--- config.mk ---
export PLATFORM = ihp-sg13g2
export DESIGN_NAME = alu_flat
export DESIGN_NICKNAME = d
export VERILOG_FILES = /design/src/rtl/alu_if.sv /design/src/rtl/alu.sv /design/src/flat_wrapper.sv
export SDC_FILE = /design/constraint.sdc
export NUM_CORES = 1
export LEC_CHECK = 0
export BUFFER_PORTS_ARGS = -buffer_cell sg13g2_buf_2
export CORE_AREA = 25 25 180 183
export CTS_BUF_LIST = sg13g2_buf_8
export CTS_CLUSTER_DIAMETER = 30
export DETAILED_ROUTE_END_ITERATION = 10
export DIE_AREA = 0 0 205 208
export GPL_TIMING_DRIVEN = 0
export PLACE_DENSITY = 0.95
export SLEW_MARGIN = 40
export SYNTH_ARGS = -nofsm -noshare
export SYNTH_HDL_FRONTEND = slang
export SYNTH_SLANG_ARGS = --single-unit
--- constraint.sdc ---
create_clock -name clk -period 6.91 [get_ports clk]
set_input_delay 1.382 -clock clk [delete_from_list [all_inputs] [get_ports clk]]
set_output_delay 1.382 -clock clk [all_outputs]
set_load 0.03 [all_outputs]
--- src/rtl/alu_if.sv ---
// Operand/result bundle between the execute-stage datapath and the ALU.
interface alu_if #(
  parameter int unsigned WIDTH = 32
);
  logic [WIDTH-1:0] A;
  logic [WIDTH-1:0] B;
  logic [2:0]       ALUcont;
  logic [WIDTH-1:0] result;
  logic             zero;
  logic             overflow;
  logic [WIDTH-1:0] result_q;
  logic             zero_q;
  logic             overflow_q;

  // Datapath side: supplies operands and control, consumes results.
  modport master (
    output A, B, ALUcont,
    input  result, zero, overflow, result_q, zero_q, overflow_q
  );

  // ALU side: consumes operands and control, produces results.
  modport slave (
    input  A, B, ALUcont,
    output result, zero, overflow, result_q, zero_q, overflow_q
  );
endinterface

--- src/rtl/alu.sv ---
// MIPS-style integer ALU: combinational result/zero/overflow plus a
// one-cycle registered copy for pipelined consumers.
module alu #(
  parameter int unsigned WIDTH = 32
) (
  input  logic  clk,
  input  logic  reset,
  alu_if.slave  bus
);
  localparam int unsigned MSB = WIDTH - 1;

  logic             cin;
  logic [WIDTH-1:0] b_eff;
  logic [WIDTH-1:0] sum;
  logic             ovf_arith;
  logic             less;
  logic [WIDTH-1:0] result_c;
  logic             zero_c;
  logic             overflow_c;

  // Shared adder for ADD/SUB/SLT; ALUcont[2] selects subtraction (invert B, carry in 1).
  always_comb begin
    cin       = bus.ALUcont[2];
    b_eff     = cin ? ~bus.B : bus.B;
    sum       = bus.A + b_eff + {{(WIDTH-1){1'b0}}, cin};
    // Signed overflow: operands (as fed to the adder) agree in sign, sum disagrees.
    ovf_arith = (bus.A[MSB] == b_eff[MSB]) && (sum[MSB] != bus.A[MSB]);
    // Correcting the sign bit by overflow keeps SLT right at operand extremes.
    less      = sum[MSB] ^ ovf_arith;
  end

  // Operation select, zero detect and overflow qualification.
  always_comb begin
    result_c = '0;
    case (bus.ALUcont)
      3'b000: result_c = bus.A & bus.B;
      3'b001: result_c = bus.A | bus.B;
      3'b010: result_c = sum;
      3'b011: result_c = ~(bus.A | bus.B);
      3'b100: result_c = bus.A & ~bus.B;
      3'b101: result_c = bus.A | ~bus.B;
      3'b110: result_c = sum;
      3'b111: result_c = {{(WIDTH-1){1'b0}}, less};
      default: result_c = '0;
    endcase
    zero_c     = (result_c == '0);
    overflow_c = ((bus.ALUcont == 3'b010) || (bus.ALUcont == 3'b110)) ? ovf_arith : 1'b0;
  end

  assign bus.result   = result_c;
  assign bus.zero     = zero_c;
  assign bus.overflow = overflow_c;

  // Pipeline register: reset presents a cleared result with zero asserted.
  always_ff @(posedge clk) begin
    if (reset) begin
      bus.result_q   <= '0;
      bus.zero_q     <= 1'b1;
      bus.overflow_q <= 1'b0;
    end else begin
      bus.result_q   <= result_c;
      bus.zero_q     <= zero_c;
      bus.overflow_q <= overflow_c;
    end
  end
endmodule

--- src/flat_wrapper.sv ---
// flat-port wrapper written by rule: the top's interface ports become plain ports
module alu_flat 
#(
  parameter int unsigned WIDTH = 32
)
  (clk, reset, bus_A, bus_B, bus_ALUcont, bus_result, bus_zero, bus_overflow, bus_result_q, bus_zero_q, bus_overflow_q);
  alu_if #(.WIDTH(WIDTH)) bus_i ();
  input  logic clk;
  input  logic reset;
  input wire logic [$bits(bus_i.A)-1:0] bus_A;
  input wire logic [$bits(bus_i.B)-1:0] bus_B;
  input wire logic [$bits(bus_i.ALUcont)-1:0] bus_ALUcont;
  output wire logic [$bits(bus_i.result)-1:0] bus_result;
  output wire logic [$bits(bus_i.zero)-1:0] bus_zero;
  output wire logic [$bits(bus_i.overflow)-1:0] bus_overflow;
  output wire logic [$bits(bus_i.result_q)-1:0] bus_result_q;
  output wire logic [$bits(bus_i.zero_q)-1:0] bus_zero_q;
  output wire logic [$bits(bus_i.overflow_q)-1:0] bus_overflow_q;
  assign bus_i.A = bus_A;
  assign bus_i.B = bus_B;
  assign bus_i.ALUcont = bus_ALUcont;
  assign bus_result = bus_i.result;
  assign bus_zero = bus_i.zero;
  assign bus_overflow = bus_i.overflow;
  assign bus_result_q = bus_i.result_q;
  assign bus_zero_q = bus_i.zero_q;
  assign bus_overflow_q = bus_i.overflow_q;
  alu #(.WIDTH(WIDTH)) u_core (.clk(clk), .reset(reset), .bus(bus_i));
endmodule
==> results.md, run 1 <==
- Global route overflow: 0
- Max-fanout violation count: 0
- Syn Std Cell Area: around 0.016 mm²
- Seq/Total Area, Yosys: approximately 11%
- DR WL/cell: about 31 µm
- Routed via count: 13074
- Crit-path most repeated cell: buf_2
- Max FO, Critical Path: 8
- Synth area leaders: dfrbpq_1 (11%), o21ai_1 (9.2%), nand2_1 (8.3%), nor2_1 (6.7%), a21oi_1 (6.2%)
- CTS tree: done
- Critical Path AT: around 5.4 ns
- Number of clock sinks: 34
- Pleak: 486 nW
- Setup Crit Path Kind: in2out
- Clock slew at reported path FFs: approximately 0.020 ns
- Synth area leader: dfrbpq_1
- First-pass GRT wire length: roughly 82000 µm
- CP peak stage delay: 0.26 ns
- CP Capture Type: output port
- Clk root buf: buf_8
- Netlist cell types: 36
- Run status: complete, no violations
- Fin crit period: 6.77 ns
- Final Routed Wirelength: 55500 µm
- Placement Rows: slightly above 40
- H-tree levels: 3
- Number of cells on the worst hold path: 2
- # diodes: 0
- Die area: roughly 0.043 mm²
- Hold endpoint: u_core.bus.result_q[2]$_SDFF_PP0_
- Detail Placement HPWL: approximately 45000 µm
- Top_reg_cell synth: dfrbpq_1
- Warnings from Yosys: 1
- Startpoint Class: input port
- Total Power: 976 µW
- Max VDD drop: 0.000727 V
- Final worst setup slack: 0.142 ns
- Post-Synthesis Cells: 1509
- CORE AREA: about 0.024 mm²
- Top-count cell post-synth: nand2_1
- Power Dens Cells: 54.7 mW/mm²
- Detailed Routing Iterations Pass 1: 5
- Post-Route Setup TNS: 0 ns
- Mean Syn Cell Area: about 10 µm²
- Starting Density: around 65%
- Final Util: 74.5%
- Area growth, synth to finish: 14.8%
- Vias in the first global route: ~11000
- Max Cap Viol: 0
- Final #Nets: 1836
- Final slew viol count: 0
- Initial antenna violation count: 0
- Post-synth top cells: nand2_1 (177), o21ai_1 (158), nor2_1 (143)
- Die W: 205 µm
- Tapcell Cnt: 0
- Die height: ~210 µm
- Area share of the largest cell type after synthesis: 10.7%
- Post-synthesis register bit count: 34
- Slew HR: about 80%
- # DRC: 0
- Pre-CTS setup slack: -1.26 ns
- Worst hold path type: in2reg
- RSZ-0062 raised after global routing: false
- 1st-iter DRT viols: 1957
- Final setup viols: 0
- Largest net degree at the start of global routing: 9
- Hold-fix buffers, CTS: 0
- Period utilization: 98.0%
- Clock Path Buffers: 2
- Critical Path RT: 5.53 ns
- Final hold vios: 0
- ANT nets after route: 0
- GRT Total Usage: 16.8%
- CP max stage cell: nor4_2
- Placed insts: approximately 1800
- Non-filler cells, final: ~1800
- Peak Freq: between 100 and 150 MHz
- Critical hold path startpoint: reset
- Io pins: 137
- RePlAce Congestion: 0.597
- Buffers on Ports: 94
- Worst Max-Slew Pin Slew: 0.495 ns
- Share of cells above drive strength 1: 9.71%
- Vias/cell: between 7 and 8
- Num CTS Buffers: 9
## placed cells by master (no fill, tap or decap), types with 13 or more instances in the layout
cell type  count
nor4_1        40
nand4_1       43
or3_1         13
nand3_1       60
buf_2        130
and4_1        15
nor2_1       142
a21o_1        33
inv_1         60
nor3_1        90
a22oi_1       46
a21oi_1      107
buf_1        222
nand2b_1      52
o21ai_1      158
nand2_1      177
xnor2_1       35
and2_1        66
tiehi         34
buf_4         15
mux2_1        15
dfrbpq_1      34
or2_1         24
a221oi_1      32
xor2_1        17
nor2b_1       55
## critical path, delay by kind of cell
kind	cells	cell delay, ns
compound gates	2	0.12
buf+inv	21	2.78
simple gates	6	1.10
## per-layer routing
metal	wire (µm)	up-vias	global-route usage, %
Metal5	1210	-	0.172
Metal4	10800	154	5.00
Metal3	23300	1553	25.5
Metal2	20200	5588	38.5
Metal1	-	5779	-
## report_power, final
group	switching, mW	internal, mW
logic	0.348	0.179
registers	0.00333	0.289
clock network	0.0576	0.0981
## cell type report
cell class / count / area, µm²
Clock inverter: 6 / 32.7
Multi-Input combinational cell: 1259 / 12100
Sequential cell: 34 / 1670
Tie cell: 34 / 247
Buffer: 160 / 1480
Clock buffer: 9 / 212
Timing Repair Buffer: 214 / 1780
Inverter: 55 / 312
Fill cell: 1158 / 6100
## worst max path at each step
stage                     slack (ns)            from       end
final                           0.14  bus_ALUcont[2]  bus_zero
after global placement          1.04  bus_ALUcont[2]  bus_zero
after floorplan                 1.73  bus_ALUcont[2]  bus_zero
after detailed placement       -1.26  bus_ALUcont[2]  bus_zero
after CTS                       0.03  bus_ALUcont[2]  bus_zero
after global routing            0.02  bus_ALUcont[2]  bus_zero
## what timing repair did
| action | CTS | global route |
|---|---|---|
| setup buffers | 1 | 1 |
| endpoints found under the setup margin | 21 | 1 |
| pin swaps | 1 | 3 |
| resized for setup | 17 | 7 |
## logic make-up after synthesis
group	Yosys count	share of synthesized area [%]
compound gates	378	24.5
xor+xnor	52	4.85
buf+inv	215	11.5
flops	34	10.7
mux	15	1.75
other cells	1	0.0467
simple gates	814	46.6
## per-stage QoR
step	hold WS, ns	instance area (µm²)
global route	1.43	17900
detailed placement	1.60	17500
CTS	1.42	17800
global placement	1.59	16600
finish	1.44	17900
floorplan	1.54	15800
## flip-flops by register name (all words and copies together) (netlist names)
| register | cells |
|---|---|
| u_core.bus.result_q | 32 |
| u_core.bus.overflow_q | 1 |
| u_core.bus.zero_q | 1 |
(Power assumes the default switching activity.)
==> run 2, diff against run 1 <==
--- a/config.mk
+++ b/config.mk
@@ -6,13 +6,13 @@
 export NUM_CORES = 1
 export LEC_CHECK = 0
 export BUFFER_PORTS_ARGS = -buffer_cell sg13g2_buf_2
-export CORE_AREA = 25 25 180 183
+export CORE_AREA = 25 25 229 232
 export CTS_BUF_LIST = sg13g2_buf_8
 export CTS_CLUSTER_DIAMETER = 30
 export DETAILED_ROUTE_END_ITERATION = 10
-export DIE_AREA = 0 0 205 208
+export DIE_AREA = 0 0 254 257
 export GPL_TIMING_DRIVEN = 0
-export PLACE_DENSITY = 0.95
+export PLACE_DENSITY = 0.62
 export SLEW_MARGIN = 40
 export SYNTH_ARGS = -nofsm -noshare
 export SYNTH_HDL_FRONTEND = slang
==> run 2 against run 1 <==
- clock power is essentially flat
- sequential share of layout area about the same
- critical path depth did not move
- utilization down 31 points
- combinational power grew 0.9%
- power grew 0.32%
- non-clock buffer count increased by 4
- die area grew 53%
- critical endpoint unchanged
- highest routed layer unchanged
==> results.md, run 2 (synthesis gave the netlist of run 1 again) <==
- Area of the multi-input gates: 0.0121 mm² (about the same)
- Buffers on Ports: 94 (unchanged)
- # diodes: 0 (unchanged)
- Peak Freq: 149 MHz (was 148 MHz)
- Final worst setup slack: 0.218 ns (was 0.142 ns)
- CP Capture Type: output port (unchanged)
- Final Routed Wirelength: 59800 µm (was 55500 µm)
- Slew HR: 80.0% (was 80.3%)
- ANT nets after route: 0 (unchanged)
- Share of cells above drive strength 1: 10.1% (was 9.71%)
- Largest registers: u_core.bus.result_q (32), u_core.bus.overflow_q (1), u_core.bus.zero_q (1) (unchanged)
- Routed via count: 12339 (was 13074)
- Max FO, Critical Path: 8 (unchanged)
- Detailed Routing Iterations Pass 1: 6 (was 5)
- Post-route cell area: 0.0179 mm² (about the same)
- Final hold vios: 0 (unchanged)
- Startpoint Class: input port (unchanged)
- Initial antenna violation count: 0 (unchanged)
- Max reg flops: 32 (unchanged)
- Period utilization: 96.8% (was 98.0%)
- Hold endpoint: u_core.bus.result_q[2]$_SDFF_PP0_ (unchanged)
- Fillers: 2833 (was 1158)
- Die W: 254 µm (was 205 µm)
- Post-Route Setup TNS: 0 ns (unchanged)
- Crit-path most repeated cell: buf_2 (unchanged)
- Critical Path RT: 5.53 ns (about the same)
- GRT Total Usage: 11.8% (was 16.8%)
- Die height: 257 µm (was 208 µm)
- DR WL/cell: 33.7 µm (was 31.3 µm)
- 1st-iter DRT viols: 1351 (was 1957)
- Number of clock sinks: 34 (unchanged)
- Global route overflow: 0 (unchanged)
- Largest net degree at the start of global routing: 9 (unchanged)
- Max Cap Viol: 0 (unchanged)
- Placement Rows: 54 (was 41)
- RePlAce Congestion: 0.549 (was 0.597)
- Io pins: 137 (unchanged)
- CP peak stage delay: 0.23 ns (was 0.26 ns)
- Most flop-heavy register: u_core.bus.result_q (unchanged)
- Final slew viol count: 0 (unchanged)
- Worst hold path type: in2reg (unchanged)
- Worst Max-Slew Pin Slew: 0.502 ns (was 0.495 ns)
- Tapcell Cnt: 0 (unchanged)
- CORE AREA: 0.0415 mm² (was 0.0240 mm²)
- Final #Nets: 1840 (was 1836)
- CTS tree: done (unchanged)
- # DRC: 0 (unchanged)
- Seq. cell area: 0.00167 mm² (unchanged)
- Clk root buf: buf_8 (unchanged)
- Power Dens Cells: 54.6 mW/mm² (was 54.7 mW/mm²)
- Num CTS Buffers: 9 (unchanged)
- Final setup viols: 0 (unchanged)
- Max-fanout violation count: 0 (unchanged)
- Critical Path AT: 5.31 ns (was 5.39 ns)
- Fin crit period: 6.69 ns (was 6.77 ns)
- Clock slew at reported path FFs: 0.03 ns (was 0.02 ns)
- Critical hold path startpoint: reset (unchanged)
- Vias/cell: 6.95 (was 7.38)
- Setup Crit Path Kind: in2out (unchanged)
- Pre-CTS setup slack: -1.73 ns (was -1.26 ns)
- Die area: 0.0653 mm² (was 0.0426 mm²)
- Detail Placement HPWL: 49500 µm (was 44900 µm)
- Commonest non-fill, non-tap cell in the layout: buf_1 (unchanged)
- Area growth, synth to finish: 15.3% (was 14.8%)
- Starting Density: 37.4% (was 64.9%)
- Most frequent cells in the layout: buf_1 (221), nand2_1 (177), o21ai_1 (158) (was buf_1 (222), nand2_1 (177), o21ai_1 (158))
- Clock Path Buffers: 2 (unchanged)
- Max VDD drop: 0.000933 V (was 0.000727 V)
- Area of placed instances: 0.0175 mm² (unchanged)
- H-tree levels: 3 (unchanged)
- Pleak: 1520 nW (was 486 nW)
- Number of cells on the worst hold path: 2 (unchanged)
- Run status: complete, no violations (unchanged)
- First-pass GRT wire length: 86700 µm (was 81700 µm)
- Vias in the first global route: 11492 (was 11369)
- RSZ-0062 raised after global routing: false (unchanged)
- CP max stage cell: nor4_2 (unchanged)
## run 2: cell types whose count changed in the layout (fill, tap and decap cells not counted)
cell / before / now
nor4_2: 5 / 7
nor4_1: 40 / 38
buf_2: 130 / 133
buf_4: 15 / 16
buf_8: 12 / 13
buf_1: 222 / 221
## run 2: worst max-delay path by stage
stage / startpoint / endpoint / slack, ns
after floorplan: bus_ALUcont[2] / bus_zero / 1.73
after global placement: bus_ALUcont[2] / bus_zero / 0.80
after detailed placement: bus_ALUcont[2] / bus_zero / -1.73
after CTS: bus_ALUcont[2] / bus_zero / 0.01
after global routing: bus_ALUcont[2] / bus_zero / 0.003
final: bus_ALUcont[2] / bus_zero / 0.22
## run 2: repair_timing
action | CTS | global route
pin swaps | 1 | 6
setup buffers | 0 | 6
setup endpoints to repair | 30 | 1
hold buffers | 0 | 0
gates resized for setup | 23 | 9
endpoints found under the hold margin | 0 | 0
## run 2: routing by layer
metal,GRT usage [%],vias up,routed length (µm)
Metal3,19.5,833,27800
Metal4,1.93,58,6770
Metal5,0.232,-,749
Metal2,26.2,5670,24400
Metal1,-,5778,-
## run 2: layout make-up
class / count / area share, %
inverter: 55 / 1.74
clock inverter: 6 / 0.182
buffer: 160 / 8.30
sequential: 34 / 9.29
timing repair buffer: 218 / 10.2
clock buffer: 9 / 1.18
multi-input combinational: 1259 / 67.7
tie: 34 / 1.38
## run 2: critical path, delay by kind of cell
family / cells / cell delay, ns
buf+inv: 21 / 2.79
simple gates: 6 / 1.00
compound gates: 2 / 0.11
## run 2: metrics by stage
step | power [mW] | util (%) | std cells | hold slack, ns
finish | 0.979 | 43.2 | 1775 | 1.44
global route | 1.03 | 43.2 | 1775 | 1.45
CTS | 0.966 | 43.0 | 1769 | 1.44
detailed placement | 0.808 | 42.1 | 1754 | 1.62
global placement | 0.778 | 40.1 | 1636 | 1.61
floorplan | 0.629 | - | 1542 | 1.54
## run 2: report_power, final
| part | internal [mW] | switching, mW |
|---|---|---|
| Combinational | 0.182 | 0.352 |
| Sequential | 0.289 | 0.00251 |
| Clock | 0.0980 | 0.0547 |
==> run 3, diff against run 2 <==
--- a/config.mk
+++ b/config.mk
@@ -6,13 +6,14 @@
 export NUM_CORES = 1
 export LEC_CHECK = 0
 export BUFFER_PORTS_ARGS = -buffer_cell sg13g2_buf_2
-export CORE_AREA = 25 25 229 232
+export CORE_AREA = 25 25 219 222
 export CTS_BUF_LIST = sg13g2_buf_8
 export CTS_CLUSTER_DIAMETER = 30
+export CTS_CLUSTER_SIZE = 8
 export DETAILED_ROUTE_END_ITERATION = 10
-export DIE_AREA = 0 0 254 257
+export DIE_AREA = 0 0 244 247
 export GPL_TIMING_DRIVEN = 0
-export PLACE_DENSITY = 0.62
+export PLACE_DENSITY = 0.56
 export SLEW_MARGIN = 40
 export SYNTH_ARGS = -nofsm -noshare
 export SYNTH_HDL_FRONTEND = slang
==> run 3 against run 2 <==
- non-clock buffer count down 4
- largest power group unchanged
- critical endpoint unchanged
- die area down 7.7%
- critical path depth unchanged
- first-iteration DRC count down 13%
- highest routed layer unchanged
- critical path type unchanged
==> results.md, run 3 (synthesis gave the netlist of run 1 again) <==
- Run status: complete, no violations (unchanged)
- Buffers on Ports: 94 (unchanged)
- Clk root buf: buf_8 (unchanged)
- Non-filler cells, final: 1771 (was 1775)
- Starting Density: 41.7% (was 37.4%)
- # DRC: 0 (unchanged)
- Critical hold path startpoint: reset (unchanged)
- Detail Route Metal3 WL: 28800 µm (was 27800 µm)
- Metal4 routed WL: 6000 µm (was 6770 µm)
- First-pass GRT wire length: 86800 µm (was 86700 µm)
- CP peak stage delay: 0.23 ns (about the same)
- Final Routed Wirelength: 60700 µm (was 59800 µm)
- Placed insts: 1754 (unchanged)
- Slew HR: 78.6% (was 80.0%)
- Initial antenna violation count: 0 (unchanged)
- Commonest non-fill, non-tap cell in the layout: buf_1 (unchanged)
- Most flop-heavy register: u_core.bus.result_q (unchanged)
- Setup crit start: bus_ALUcont[2] (unchanged)
- CP Capture Type: output port (unchanged)
- Tapcell Cnt: 0 (unchanged)
- Largest net degree at the start of global routing: 9 (unchanged)
- Peak Freq: 148 MHz (was 149 MHz)
- Final setup viols: 0 (unchanged)
- Die area: 0.0603 mm² (was 0.0653 mm²)
- RePlAce Congestion: 0.531 (was 0.549)
- Most frequent cells in the layout: buf_1 (218), nand2_1 (177), o21ai_1 (158) (was buf_1 (221), nand2_1 (177), o21ai_1 (158))
- Area growth, synth to finish: 15.1% (was 15.3%)
- Worst hold path type: in2reg (unchanged)
- Max reg flops: 32 (unchanged)
- Max-fanout violation count: 0 (unchanged)
- Placement Rows: 51 (was 54)
- WL Metal2: 25300 µm (was 24400 µm)
- Die height: 247 µm (was 257 µm)
- Share of cells above drive strength 1: 10.1% (about the same)
- ANT nets after route: 0 (unchanged)
- Vias in the first global route: 11420 (was 11492)
- Detail Placement HPWL: 50000 µm (was 49500 µm)
- GRT Total Usage: 12.9% (was 11.8%)
- Critical Path RT: 5.53 ns (about the same)
- CORE AREA: 0.0373 mm² (was 0.0415 mm²)
- H-tree levels: 3 (unchanged)
- Worst Max-Slew Pin Slew: 0.536 ns (was 0.502 ns)
- Die W: 244 µm (was 254 µm)
- Setup Crit Path Kind: in2out (unchanged)
- Final #Nets: 1836 (was 1840)
- Final Util: 48.0% (was 43.2%)
- Num CTS Buffers: 9 (unchanged)
- CTS tree: done (unchanged)
- Routed via count: 12343 (was 12339)
- Clock slew at reported path FFs: 0.03 ns (about the same)
- Max Cap Viol: 0 (unchanged)
- Detailed Routing Iterations Pass 1: 5 (was 6)
- CP delay by family, top: buffers and inverters (unchanged)
- Startpoint Class: input port (unchanged)
- Final hold vios: 0 (unchanged)
- Final worst setup slack: 0.131 ns (was 0.218 ns)
- Final slew viol count: 0 (unchanged)
- Max FO, Critical Path: 8 (unchanged)
- Power Dens Cells: 54.7 mW/mm² (was 54.6 mW/mm²)
- DR WL/cell: 34.3 µm (was 33.7 µm)
- Pleak: 1260 nW (was 1520 nW)
- Hold-fix buffers, CTS: 0 (unchanged)
- Critical Path AT: 5.40 ns (was 5.31 ns)
- Max VDD drop: 0.00230 V (was 0.000933 V)
- Post-Route Setup TNS: 0 ns (unchanged)
- Largest registers: u_core.bus.result_q (32), u_core.bus.overflow_q (1), u_core.bus.zero_q (1) (unchanged)
- Fin crit period: 6.78 ns (was 6.69 ns)
- Vias/cell: 6.97 (was 6.95)
- Number of clock sinks: 34 (unchanged)
- 1st-iter DRT viols: 1180 (was 1351)
- Clock Path Buffers: 2 (unchanged)
- Fillers: 2488 (was 2833)
- Io pins: 137 (unchanged)
- Global route overflow: 0 (unchanged)
- CP max stage cell: nor4_2 (unchanged)
- Pre-CTS setup slack: -1.92 ns (was -1.73 ns)
- # diodes: 0 (unchanged)
- Crit path buf inv count: 21 (unchanged)
- Period utilization: 98.1% (was 96.8%)
[run 3: metrics by stage]
| stage | hold WS [ns] | instance area (µm²) | total power [mW] |
|---|---|---|---|
| after floorplan | 1.54 | 15800 | 0.629 |
| after global placement | 1.62 | 16600 | 0.783 |
| after detailed placement | 1.63 | 17500 | 0.809 |
| after CTS | 1.45 | 17900 | 0.968 |
| after global routing | 1.46 | 17900 | 1.03 |
| final | 1.45 | 17900 | 0.979 |
[run 3: layout make-up]
type	instances	area (µm²)	area share [%]
Inverter	55	312	1.74
Sequential cell	34	1670	9.30
Tie cell	34	247	1.38
Buffer	160	1480	8.27
Clock inverter	6	32.7	0.182
Clock buffer	9	212	1.19
Timing Repair Buffer	214	1810	10.1
Multi-Input combinational cell	1259	12100	67.8
[run 3: worst paths after layout]
kind	slack [ns]	end	cells past startpoint
setup / recovery	0.13	bus_zero	29
hold / removal	1.45	u_core.bus.result_q[2]$_SDFF_PP0_	2
[run 3: repair_timing]
item,4_1_cts,5_1_grt
setup endpoints to repair,31,1
pin swaps,3,4
resized for setup,26,7
setup buffers,0,2
[run 3: routing by layer]
metal	track usage [%]	share of wire (%)
Metal2	28.4	42
Metal3	22.2	47
Metal4	1.31	9.9
Metal5	0.255	1.1
[run 3: where the power goes]
part | total, mW | internal, mW | switching, mW
logic | 0.533 | 0.180 | 0.352
registers | 0.292 | 0.289 | 0.00254
clock network | 0.154 | 0.0980 | 0.0551
